File: config.mk
export PLATFORM = ihp-sg13g2
export DESIGN_NAME = rf_requester
export DESIGN_NICKNAME = d
export VERILOG_FILES = /design/src/rtl/rf_requester.sv
export SDC_FILE = /design/constraint.sdc
export NUM_CORES = 1
export LEC_CHECK = 0
export BUFFER_PORTS_ARGS = -buffer_cell sg13g2_buf_4
export CORE_ASPECT_RATIO = 0.9
export CORE_MARGIN = 20
export CORE_UTILIZATION = 30
export CTS_CLUSTER_SIZE = 6
export DETAILED_ROUTE_END_ITERATION = 6
export GPL_ROUTABILITY_DRIVEN = 0
export PLACE_DENSITY = 0.5
export SYNTH_ARGS = -nofsm -noshare
export SYNTH_HDL_FRONTEND = slang
export SYNTH_SLANG_ARGS = --single-unit
export TNS_END_PERCENT = 30
File: constraint.sdc
create_clock -name clk -period 9.59 [get_ports clk]
set_clock_uncertainty 0.2 [all_clocks]
set_input_delay 1.918 -clock clk [delete_from_list [all_inputs] [get_ports clk]]
set_output_delay 1.918 -clock clk [all_outputs]
set_load 0.05 [all_outputs]
File: src/rtl/rf_requester.sv
// Register-file command initiator: arbitrates write-back and decode requests,
// issues one RF command per accepted request and returns read operands to decode.
`timescale 1ns/1ps
`ifndef RF_NOP
`define RF_NOP   2'b00
`endif
`ifndef RF_READ
`define RF_READ  2'b01
`endif
`ifndef RF_WRITE
`define RF_WRITE 2'b10
`endif

module rf_requester #(
  parameter int LEN   = 32,
  parameter int CNT_W = 16
) (
  input  logic             clk,
  input  logic             rst,
  input  logic             rdy_in,
  input  logic             rd_req_valid,
  input  logic [4:0]       rd_rs1,
  input  logic [4:0]       rd_rs2,
  output logic             rd_req_ready,
  output logic             rd_resp_valid,
  output logic [LEN-1:0]   rd_rs1_data,
  output logic [LEN-1:0]   rd_rs2_data,
  input  logic             wb_valid,
  input  logic [4:0]       wb_rd,
  input  logic [LEN-1:0]   wb_data,
  output logic             wb_ready,
  output logic [1:0]       rf_signal,
  output logic [4:0]       rf_rs1,
  output logic [4:0]       rf_rs2,
  output logic [4:0]       rf_rd,
  output logic [LEN-1:0]   rf_data,
  input  logic [LEN-1:0]   rf_rs1_data,
  input  logic [LEN-1:0]   rf_rs2_data,
  output logic [CNT_W-1:0] read_count,
  output logic [CNT_W-1:0] write_count
);

  typedef enum logic [1:0] {IDLE, ISSUE_W, ISSUE_R, CAPTURE} state_t;

  state_t           state_q;
  logic [1:0]       rf_signal_q;
  logic [4:0]       rf_rs1_q, rf_rs2_q, rf_rd_q;
  logic [LEN-1:0]   rf_data_q;
  logic [LEN-1:0]   rd_rs1_data_q, rd_rs2_data_q;
  logic             rd_resp_valid_q;
  logic [CNT_W-1:0] read_count_q, write_count_q;
  logic [CNT_W-1:0] read_count_d, write_count_d;
  logic             wr_acc, rd_acc;

  // Writes win arbitration so a read issued afterwards observes the new value.
  assign wb_ready      = rdy_in && (state_q == IDLE);
  assign rd_req_ready  = wb_ready && !wb_valid;
  assign wr_acc        = wb_ready && wb_valid;
  assign rd_acc        = rd_req_ready && rd_req_valid;
  assign read_count_d  = read_count_q + CNT_W'(1);
  assign write_count_d = write_count_q + CNT_W'(1);

  always_ff @(posedge clk or posedge rst) begin
    if (rst) begin
      state_q         <= IDLE;
      rf_signal_q     <= `RF_NOP;
      rf_rs1_q        <= '0;
      rf_rs2_q        <= '0;
      rf_rd_q         <= '0;
      rf_data_q       <= '0;
      rd_rs1_data_q   <= '0;
      rd_rs2_data_q   <= '0;
      rd_resp_valid_q <= 1'b0;
      read_count_q    <= '0;
      write_count_q   <= '0;
    end else if (rdy_in) begin
      rd_resp_valid_q <= 1'b0;
      case (state_q)
        IDLE: begin
          if (wr_acc) begin
            // Writes to x0 are swallowed here and never reach the register file.
            if (wb_rd != 5'd0) begin
              rf_rd_q     <= wb_rd;
              rf_data_q   <= wb_data;
              rf_signal_q <= `RF_WRITE;
              state_q     <= ISSUE_W;
            end
          end else if (rd_acc) begin
            rf_rs1_q    <= rd_rs1;
            rf_rs2_q    <= rd_rs2;
            rf_signal_q <= `RF_READ;
            state_q     <= ISSUE_R;
          end
        end
        ISSUE_W: begin
          rf_signal_q   <= `RF_NOP;
          write_count_q <= write_count_d;
          state_q       <= IDLE;
        end
        ISSUE_R: begin
          rf_signal_q <= `RF_NOP;
          state_q     <= CAPTURE;
        end
        CAPTURE: begin
          rd_rs1_data_q   <= (rf_rs1_q == 5'd0) ? '0 : rf_rs1_data;
          rd_rs2_data_q   <= (rf_rs2_q == 5'd0) ? '0 : rf_rs2_data;
          rd_resp_valid_q <= 1'b1;
          read_count_q    <= read_count_d;
          state_q         <= IDLE;
        end
        default: begin
          rf_signal_q <= `RF_NOP;
          state_q     <= IDLE;
        end
      endcase
    end
  end

  assign rf_signal     = rf_signal_q;
  assign rf_rs1        = rf_rs1_q;
  assign rf_rs2        = rf_rs2_q;
  assign rf_rd         = rf_rd_q;
  assign rf_data       = rf_data_q;
  assign rd_rs1_data   = rd_rs1_data_q;
  assign rd_rs2_data   = rd_rs2_data_q;
  assign rd_resp_valid = rd_resp_valid_q;
  assign read_count    = read_count_q;
  assign write_count   = write_count_q;

endmodule

==> impl_metrics.csv, run 1 <==
group,metric,value,unit
floorplan,initial_core_utilization,30.9,%
power,maximum_resistive_drop_on_vdd,0.00430,V
route,dr_wl_metal3,13.7,mm
flow_run,timing.max_cap.violations,0,
logic_synthesis,post_synth_inst_count,463,
timing,fmax,226,MHz
logic_synthesis,synth.top_cells.by_count,"sg13g2_dfrbpq_1, sg13g2_inv_1, sg13g2_a22oi_1, sg13g2_mux2_1, sg13g2_xnor2_1",
power,p_comb_share,31.4,%
clocking,numCtsBuffers,49,
global_routing,antenna_found_initial,0,
critical_path,ff2ff_setup_slack,7420,ps
final_layout,syn_to_final_growth,52.0,%
timing,final.setup.tns,0,ps
logic_synthesis,synth_largest_type_area_fraction,68.4,%
floorplan,fp-row-count,46,
clocking,cts_buffer_depth,3,
power,p_switching,873,uW
worst_hold_path,hp-class,"reg2reg",
final_layout,n_fill_cell,1952,
route,detail_route.vias_per_cell,5.52,
timing,max_slew_violation_count,0,
clocking,cts-root-buf,"sg13g2_buf_8",
global_routing,grt_pass1_wl,40.7,mm
logic_synthesis,synthMostInstantiatedCell,"sg13g2_dfrbpq_1",
clocking,numClockSinks,148,
global_routing,vias_in_the_first_global_route,5097,
critical_path,setup.worst_path.end_class,"output pin",
power,cellPowerDensity,178,nW/um^2
timing,post-route-min-period,4430,ps
floorplan,core-area,34400,sq um
logic_synthesis,ys_top_cells_by_area,"sg13g2_dfrbpq_1, sg13g2_mux2_1, sg13g2_a22oi_1",
route,drt.antenna.violating_nets,0,
logic_synthesis,syn_avg_cell_area,22.9,sq um
place,postPlaceCellArea,14600,sq um
floorplan,floorplan.io_pins,264,
final_layout,ant_diodes,0,
logic_synthesis,post_synth_and_or_nand_nor_area_fraction,5.68,%
timing,final-setup-viol-count,0,
critical_path,criticalPathCategory,"in2out",
final_layout,final_design_area_no_fill,16100,sq um
status,run_status,"finished with violations",
route,avgRoutedWirePerCell,33.8,microns
route,route.metal4.wl,41,microns
power,p_int,2000,uW
power,cellLeakagePower,1.29,uW
critical_path,worst_ep_arrival_time,2310,ps
timing,fanout_violations,1,
power,total_power,2870,uW
clocking,htree_num_levels,5,
logic_synthesis,combinational_family_with_the_most_area_after_synthesis,"multiplexers",
logic_synthesis,yosys.cell_types.count,27,
final_layout,fraction_of_final_layout_cells_with_drive_strength_greater_than_1,38.5,%
logic_synthesis,synth_compound_area_share,7.68,%
route,drt_pre_antenna_iters,4,
clocking,cts-resized-gates,0,
global_routing,grt_util_all_layers,7.03,%
power,sw_frac_of_total,30.4,%
floorplan,die-width,238,microns
critical_path,worstSetupStartpointType,"primary input",
logic_synthesis,yosysTopAreaCell,"sg13g2_dfrbpq_1",
timing,hold_viol_final,0,
clocking,post_cts_setup_buffers,0,
logic_synthesis,dominantRegCellSynth,"sg13g2_dfrbpq_1",
timing,min_period_over_period,46.2,%
route,wl_metal2,13.8,mm
floorplan,taps,0,
global_routing,grt_overflow,0,
clocking,holdBufCountCts,0,
final_layout,fin_cells,815,
floorplan,dieHeight,218,microns
place,numPlacedInstances,754,
clocking,clk_transition_reported_paths,20,ps
logic_synthesis,yosys_warns,1,
timing,worst_case_headroom_to_the_max_slew_limit,84.3,%
status,failed_checks,"fanout limit",
global_routing,maximum_number_of_pins_on_one_net_before_global_route_repair,17,
power,share_seq_of_total_power,43.7,%
logic_synthesis,postSynthRegisterBits,148,
route,routed.top_layer,"Metal5",
clocking,clock_latency,360,ps
place,portBuffers,263,
logic_synthesis,post_synth_instance_area,10600,sq um
power,pwr-share-clk,24.9,%
logic_synthesis,synth.yosys.seq_area_share,68.4,%
logic_synthesis,synth_mux_area_share,7.70,%
final_layout,nets,921,
critical_path,critical_path.max_fanout,6,
route,vias,4495,
timing,grt_setup_unrepaired,"no",
logic_synthesis,xor_xnor_share_of_the_synthesized_area,4.38,%
place,post-dp-hpwl,22.7,mm
logic_synthesis,syn-num-nets,579,
route,totalWireLength,27.5,mm
floorplan,design.die.area,52000,sq um
route,remaining_drc_errors,0,
clocking,tritoncts,"done",
route,drt_iter0_markers,190,
timing,worst_pin_slew,394,ps
critical_path,required,7470,ps
sequential cells by signal, indices dropped and copies added (netlist names):
name	cells
rd_resp_valid	1
rd_rs1_data	32
rd_rs2_data	32
read_count	16
rf_data	32
rf_rd	5
rf_rs1	5
rf_rs2	5
rf_signal	2
state_q	2
write_count	16
cells in the final DEF, fill, tap and decap left out, types with 9 or more instances in the layout:
cell             synthesis  layout
sg13g2_inv_1            78      90
sg13g2_buf_8             3      33
sg13g2_nand2_1          16      16
sg13g2_dfrbpq_1        148     148
sg13g2_xnor2_1          26      26
sg13g2_buf_1            14      50
sg13g2_mux2_1           45      45
sg13g2_nand4_1          10      10
sg13g2_buf_16            0      16
sg13g2_nand3_1           9       9
sg13g2_a22oi_1          64      64
sg13g2_buf_4             3     263
path summary, 6_finish.rpt:
check / end / startpoint / depth (start not counted)
worst max-delay path: rd_req_ready / rdy_in / 4
worst max register to register: rf_data[0] / state_q[1] / 7
worst min register to register: write_count[15] / write_count[15] / 1
worst min-delay path: write_count[15] / write_count[15] / 1
min in group asynchronous: rf_data[15] / rst / 2
max in group asynchronous: rd_rs1_data[15] / rst / 7
logic make-up (layout without fill, tap and decap cells):
logic type / Yosys count / after routing
and+or+nand+nor: 62 / 62
AOI/OAI and AO/OA: 76 / 76
DFF: 148 / 148
xor gates and xnor gates: 32 / 32
buffers and inverters: 100 / 452
muxes: 45 / 45
worst max-delay path: stages:
cell	delay (ps)
sg13g2_buf_4	80
sg13g2_nand2_1	80
sg13g2_nor2_1	90
sg13g2_buf_4	140
per-stage QoR:
stage / utilization, % / hold slack (ps) / worst slack (ps)
final: 46.9 / 77.9 / 5160
after detailed placement: 42.3 / 77.4 / 5160
after global placement: 42.3 / 76.3 / 5150
after global routing: 46.9 / 106 / 5140
after CTS: 46.9 / 84.7 / 5160
after floorplan: - / 120 / 4740
power by group through the flow:
stage | clock network, uW | logic [uW] | registers (uW)
after detailed placement | 0 | 910 | 1260
after CTS | 725 | 912 | 1260
after floorplan | 0 | 153 | 1620
after global placement | 0 | 910 | 1260
final | 716 | 901 | 1250
after global routing | 754 | 944 | 1270
per-layer routing:
layer	global-route usage [%]	vias to the layer above
Metal4	0.00839	2
Metal5	0.0658	-
Metal3	12.6	22
Metal2	15.8	2076
Metal1	-	2395
cell type report:
type	instances	area (sq um)	share of cell area, %
clock buffers	49	1500	9.33
clock inverters	12	65.3	0.405
inverters	78	425	2.63
multi-input cells	215	2700	16.7
flip-flops and latches	148	7250	45.0
repair buffers	313	4180	25.9
No activity file was read; power rests on OpenSTA's default activity.
==> run 2, diff against run 1 <==
--- a/config.mk
+++ b/config.mk
@@ -12,7 +12,7 @@
 export CTS_CLUSTER_SIZE = 6
 export DETAILED_ROUTE_END_ITERATION = 6
 export GPL_ROUTABILITY_DRIVEN = 0
-export PLACE_DENSITY = 0.5
+export PLACE_DENSITY = 0.52
 export SYNTH_ARGS = -nofsm -noshare
 export SYNTH_HDL_FRONTEND = slang
 export SYNTH_SLANG_ARGS = --single-unit
==> constraint.sdc (replaced) <==
create_clock -name clk -period 3.65 [get_ports clk]
set_clock_uncertainty 0.2 [all_clocks]
set_input_delay 0.73 -clock clk [delete_from_list [all_inputs] [get_ports clk]]
set_output_delay 0.73 -clock clk [all_outputs]
set_load 0.05 [all_outputs]
==> impl_metrics.csv, run 2 (same netlist as run 1, synthesis figures left out) <==
group,metric,value,unit
timing,grt_setup_unrepaired,"no",
global_routing,grt_pass1_wl,41.0,mm
route,avgRoutedWirePerCell,34.3,microns
floorplan,initial_core_utilization,30.9,%
timing,worst_case_headroom_to_the_max_slew_limit,81.6,%
global_routing,maximum_number_of_pins_on_one_net_before_global_route_repair,17,
place,portBuffers,263,
final_layout,syn_to_final_growth,52.1,%
clocking,post_cts_setup_buffers,0,
route,totalWireLength,28.0,mm
floorplan,taps,0,
status,failed_checks,"fanout limit",
critical_path,max_stage_delay,150,ps
final_layout,final_cell_mix,"sg13g2_buf_4, sg13g2_dfrbpq_1, sg13g2_inv_1",
critical_path,worstSetupStartpointType,"primary input",
route,remaining_drc_errors,0,
route,drt.antenna.violating_nets,0,
floorplan,fp-row-count,46,
power,maximum_resistive_drop_on_vdd,0.0115,V
place,numPlacedInstances,755,
timing,hold_viol_final,0,
place,post-dp-hpwl,23.0,mm
floorplan,die-width,238,microns
final_layout,layout_commonest_cell,"sg13g2_buf_4",
critical_path,cpMaxStageDelayCell,"sg13g2_buf_1",
clocking,cts-resized-gates,0,
power,cellPowerDensity,468,nW/um^2
route,drt_iter0_markers,174,
timing,fmax,440,MHz
route,wl_metal2,14.1,mm
critical_path,critical_path.max_fanout,8,
timing,max_slew_violation_count,0,
final_layout,nets,922,
global_routing,antenna_found_initial,0,
global_routing,vias_in_the_first_global_route,5175,
flow_run,timing.max_cap.violations,0,
route,vias,4557,
timing,post-route-min-period,2270,ps
clocking,holdBufCountCts,0,
floorplan,core-area,34400,sq um
critical_path,required,2720,ps
floorplan,design.die.area,52000,sq um
route,detail_route.vias_per_cell,5.58,
critical_path,worst_ep_arrival_time,1340,ps
clocking,numClockSinks,148,
route,dr_wl_metal3,13.8,mm
clocking,clk_transition_reported_paths,20,ps
route,drt_pre_antenna_iters,4,
clocking,numCtsBuffers,49,
power,total_power,7540,uW
critical_path,criticalPathCategory,"in2out",
floorplan,dieHeight,218,microns
final_layout,fin_cells,816,
critical_path,setup.worst_path.end_class,"output pin",
timing,final.setup.tns,0,ps
status,run_status,"finished with violations",
power,cellLeakagePower,1.29,uW
timing,fanout_violations,1,
global_routing,grt_util_all_layers,7.12,%
final_layout,fraction_of_final_layout_cells_with_drive_strength_greater_than_1,38.6,%
clocking,clock_latency,360,ps
clocking,cts_buffer_depth,3,
timing,min_period_over_period,62.3,%
route,route.metal4.wl,78,microns
clocking,cts-root-buf,"sg13g2_buf_8",
clocking,htree_num_levels,5,
clocking,tritoncts,"done",
timing,final-setup-viol-count,0,
critical_path,path_cells,"buf_4 > buf_1 > nand2_1 > nor2_1 > buf_4",
floorplan,floorplan.io_pins,264,
global_routing,grt_overflow,0,
final_layout,ant_diodes,0,
worst_hold_path,hp-class,"reg2reg",
timing,worst_pin_slew,461,ps
critical_path,cpMostUsedCell,"sg13g2_buf_4",
==> run 2: changes by cell type in the layout (fill, tap and decap cells not counted), sizes merged <==
cell  delta
buf      +1
==> run 2: cell type report <==
| class | count | area, sq um |
|---|---|---|
| multi-input combinational | 215 | 2700 |
| clock inverter | 12 | 65.3 |
| clock buffer | 49 | 1500 |
| timing repair buffer | 314 | 4190 |
| inverter | 78 | 426 |
| sequential | 148 | 7250 |
| fill | 1948 | 18300 |
==> run 2: stage by stage <==
stage          instance area (sq um)  hold slack [ps]  worst slack [ps]  util [%]
5_1_grt                        16100              102              1300      46.9
4_1_cts                        16100             86.9              1360      46.9
3_5_place_dp                   14600             79.8              1320      42.4
6_report                       16100             82.1              1380      46.9
2_1_floorplan                  10600              120              1220         -
3_3_place_gp                   14600             73.5              1370      42.4
==> run 2: layer usage <==
metal | vias up | track usage (%) | share of wire [%]
Metal1 | 2392 | - | -
Metal2 | 2127 | 16.0 | 50
Metal3 | 36 | 12.7 | 49
Metal4 | 2 | 0 | 0.28
Metal5 | - | 0 | 0.13
==> run 2: critical path, delay by kind of cell <==
kind	cells	cell delay (ps)
simple gates	2	230
buf+inv	3	390
==> run 2: final timing paths <==
| kind | cells after the start | endpoint | slack, ps | startpoint |
|---|---|---|---|---|
| worst max-delay path | 5 | rd_req_ready | 1380 | rdy_in |
| worst min-delay path | 1 | write_count[15] | 80 | write_count[15] |
| worst max register to register | 7 | rf_data[18] | 1670 | state_q[1] |
| worst min register to register | 1 | write_count[15] | 80 | write_count[15] |
| max in group asynchronous | 5 | rd_rs1_data[19] | 2050 | rst |
| min in group asynchronous | 2 | rf_data[4] | 450 | rst |
==> run 2: power breakdown <==
group,switching [uW],internal [uW]
logic,1470,896
registers,264,3040
clock network,566,1310
total,2300,5240
==> run 3, diff against run 2 <==
==> constraint.sdc (replaced) <==
create_clock -name clk -period 1.9 [get_ports clk]
set_clock_uncertainty 0.2 [all_clocks]
set_input_delay 0.38 -clock clk [delete_from_list [all_inputs] [get_ports clk]]
set_output_delay 0.38 -clock clk [all_outputs]
set_load 0.05 [all_outputs]
==> impl_metrics.csv, run 3 (same netlist as run 1, synthesis figures left out) <==
group,metric,value,unit
timing,final.setup.tns,0,ps
clocking,cts-root-buf,"sg13g2_buf_8",
global_routing,grt_pass1_wl,44.5,mm
floorplan,fp-row-count,46,
clocking,clock_latency,360,ps
power,cellPowerDensity,816,nW/um^2
timing,hold_viol_final,0,
critical_path,max_stage_delay,240,ps
critical_path,buffers_inverters_on_critical_path,2,
global_routing,vias_in_the_first_global_route,5490,
critical_path,setup.worst_path.end_class,"output pin",
floorplan,floorplan.io_pins,264,
route,wl_metal2,16.1,mm
worst_hold_path,hp-class,"in2reg",
power,cellLeakagePower,1.23,uW
critical_path,path_delay_family,"simple AND/OR/NAND/NOR gates",
final_layout,nets,1039,
floorplan,dieHeight,218,microns
critical_path,worstSetupStartpointType,"register",
route,vias,4972,
timing,post-route-min-period,1780,ps
timing,worst_case_headroom_to_the_max_slew_limit,83.2,%
clocking,tritoncts,"done",
timing,worst_pin_slew,420,ps
final_layout,syn_to_final_growth,69.6,%
timing,grt_setup_unrepaired,"no",
global_routing,grt_util_all_layers,7.68,%
critical_path,cpMaxStageDelayCell,"sg13g2_dfrbpq_1",
timing,fmax,563,MHz
final_layout,final_design_area_no_fill,18000,sq um
clocking,clk_transition_reported_paths,30,ps
route,route.metal4.wl,300,microns
clocking,numCtsBuffers,49,
timing,hold_ws,14.1,ps
route,drt_pre_antenna_iters,4,
floorplan,core-area,34400,sq um
route,detail_route.vias_per_cell,5.33,
place,portBuffers,263,
clocking,post_cts_setup_buffers,0,
final_layout,layout_commonest_cell,"sg13g2_buf_4",
clocking,numClockSinks,148,
route,remaining_drc_errors,0,
timing,max_slew_violation_count,0,
route,avgRoutedWirePerCell,32.4,microns
final_layout,n_fill_cell,1793,
timing,fanout_violations,1,
critical_path,path_cells,"nor2_1 > buf_1 > nand2_1 > nor2_2 > buf_4",
critical_path,critical_path.max_fanout,8,
route,totalWireLength,30.2,mm
critical_path,required,1320,ps
timing,min_period_over_period,93.5,%
floorplan,taps,0,
route,dr_wl_metal3,13.7,mm
floorplan,die-width,238,microns
clocking,cts_buffer_depth,3,
timing,final-setup-viol-count,0,
final_layout,ant_diodes,0,
critical_path,criticalPathCategory,"reg2out",
power,maximum_resistive_drop_on_vdd,0.0147,V
final_layout,final_cell_mix,"sg13g2_buf_4, sg13g2_dfrbpq_1, sg13g2_dlygate4sd3_1",
place,post-dp-hpwl,22.9,mm
place,postPlaceCellArea,14800,sq um
clocking,htree_num_levels,5,
flow_run,timing.max_cap.violations,0,
route,drt.antenna.violating_nets,0,
status,run_status,"finished with violations",
global_routing,grt_overflow,0,
route,drt_iter0_markers,210,
final_layout,fraction_of_final_layout_cells_with_drive_strength_greater_than_1,35.3,%
floorplan,initial_core_utilization,30.9,%
global_routing,antenna_found_initial,0,
global_routing,maximum_number_of_pins_on_one_net_before_global_route_repair,17,
critical_path,worst_ep_arrival_time,1200,ps
status,failed_checks,"fanout limit",
floorplan,design.die.area,52000,sq um
==> run 3: path summary, 6_finish.rpt <==
| check | startpoint | end | slack (ps) | depth (start not counted) |
|---|---|---|---|---|
| worst max-delay path | state_q[1] | rd_req_ready | 120 | 5 |
| worst min-delay path | wb_data[15] | rf_data[15] | 10 | 2 |
| worst max register to register | state_q[1] | rd_rs2_data[3] | 230 | 6 |
| worst min register to register | read_count[15] | read_count[15] | 80 | 1 |
| max in group asynchronous | rst | rd_rs2_data[28] | 850 | 5 |
| min in group asynchronous | rst | rd_rs2_data[11] | 170 | 3 |
==> run 3: metal layers <==
metal   vias to the layer above  part of all wire, %  track usage [%]
Metal5                        -                 0.22                0
Metal4                        4                 0.99                0
Metal3                       57                   45             12.6
Metal2                     2280                   53             18.7
Metal1                     2631                    -                -
==> run 3: cell type report <==
cell class | count | area [sq um] | share of cell area [%]
inverters | 78 | 430 | 2.39
clock buffers | 49 | 1500 | 8.36
clock inverters | 12 | 65.3 | 0.363
repair buffers | 431 | 6040 | 33.6
multi-input cells | 215 | 2700 | 15.0
flip-flops and latches | 148 | 7250 | 40.3
==> run 3: through the flow <==
stage          power (uW)  cells  worst slack, ps  util, %
5_1_grt             15200    933             5.16     52.3
3_5_place_dp        11000    770             26.3     42.9
6_report            14700    933              124     52.3
3_3_place_gp        10900    769              197     42.9
4_1_cts             14700    925             38.7     51.9
2_1_floorplan        8920    463              418        -
==> run 3: power breakdown <==
part | total (uW) | switching, uW | internal [uW]
registers | 6350 | 505 | 5840
clock network | 3610 | 1090 | 2510
logic | 4740 | 2880 | 1860
==> run 3: timing repair <==
| action | in CTS | in global routing |
|---|---|---|
| hold buffers | 94 | 8 |
| endpoints found under the hold margin | 94 | 8 |
| setup endpoints to repair | 0 | 1 |
| resized for setup | 0 | 1 |
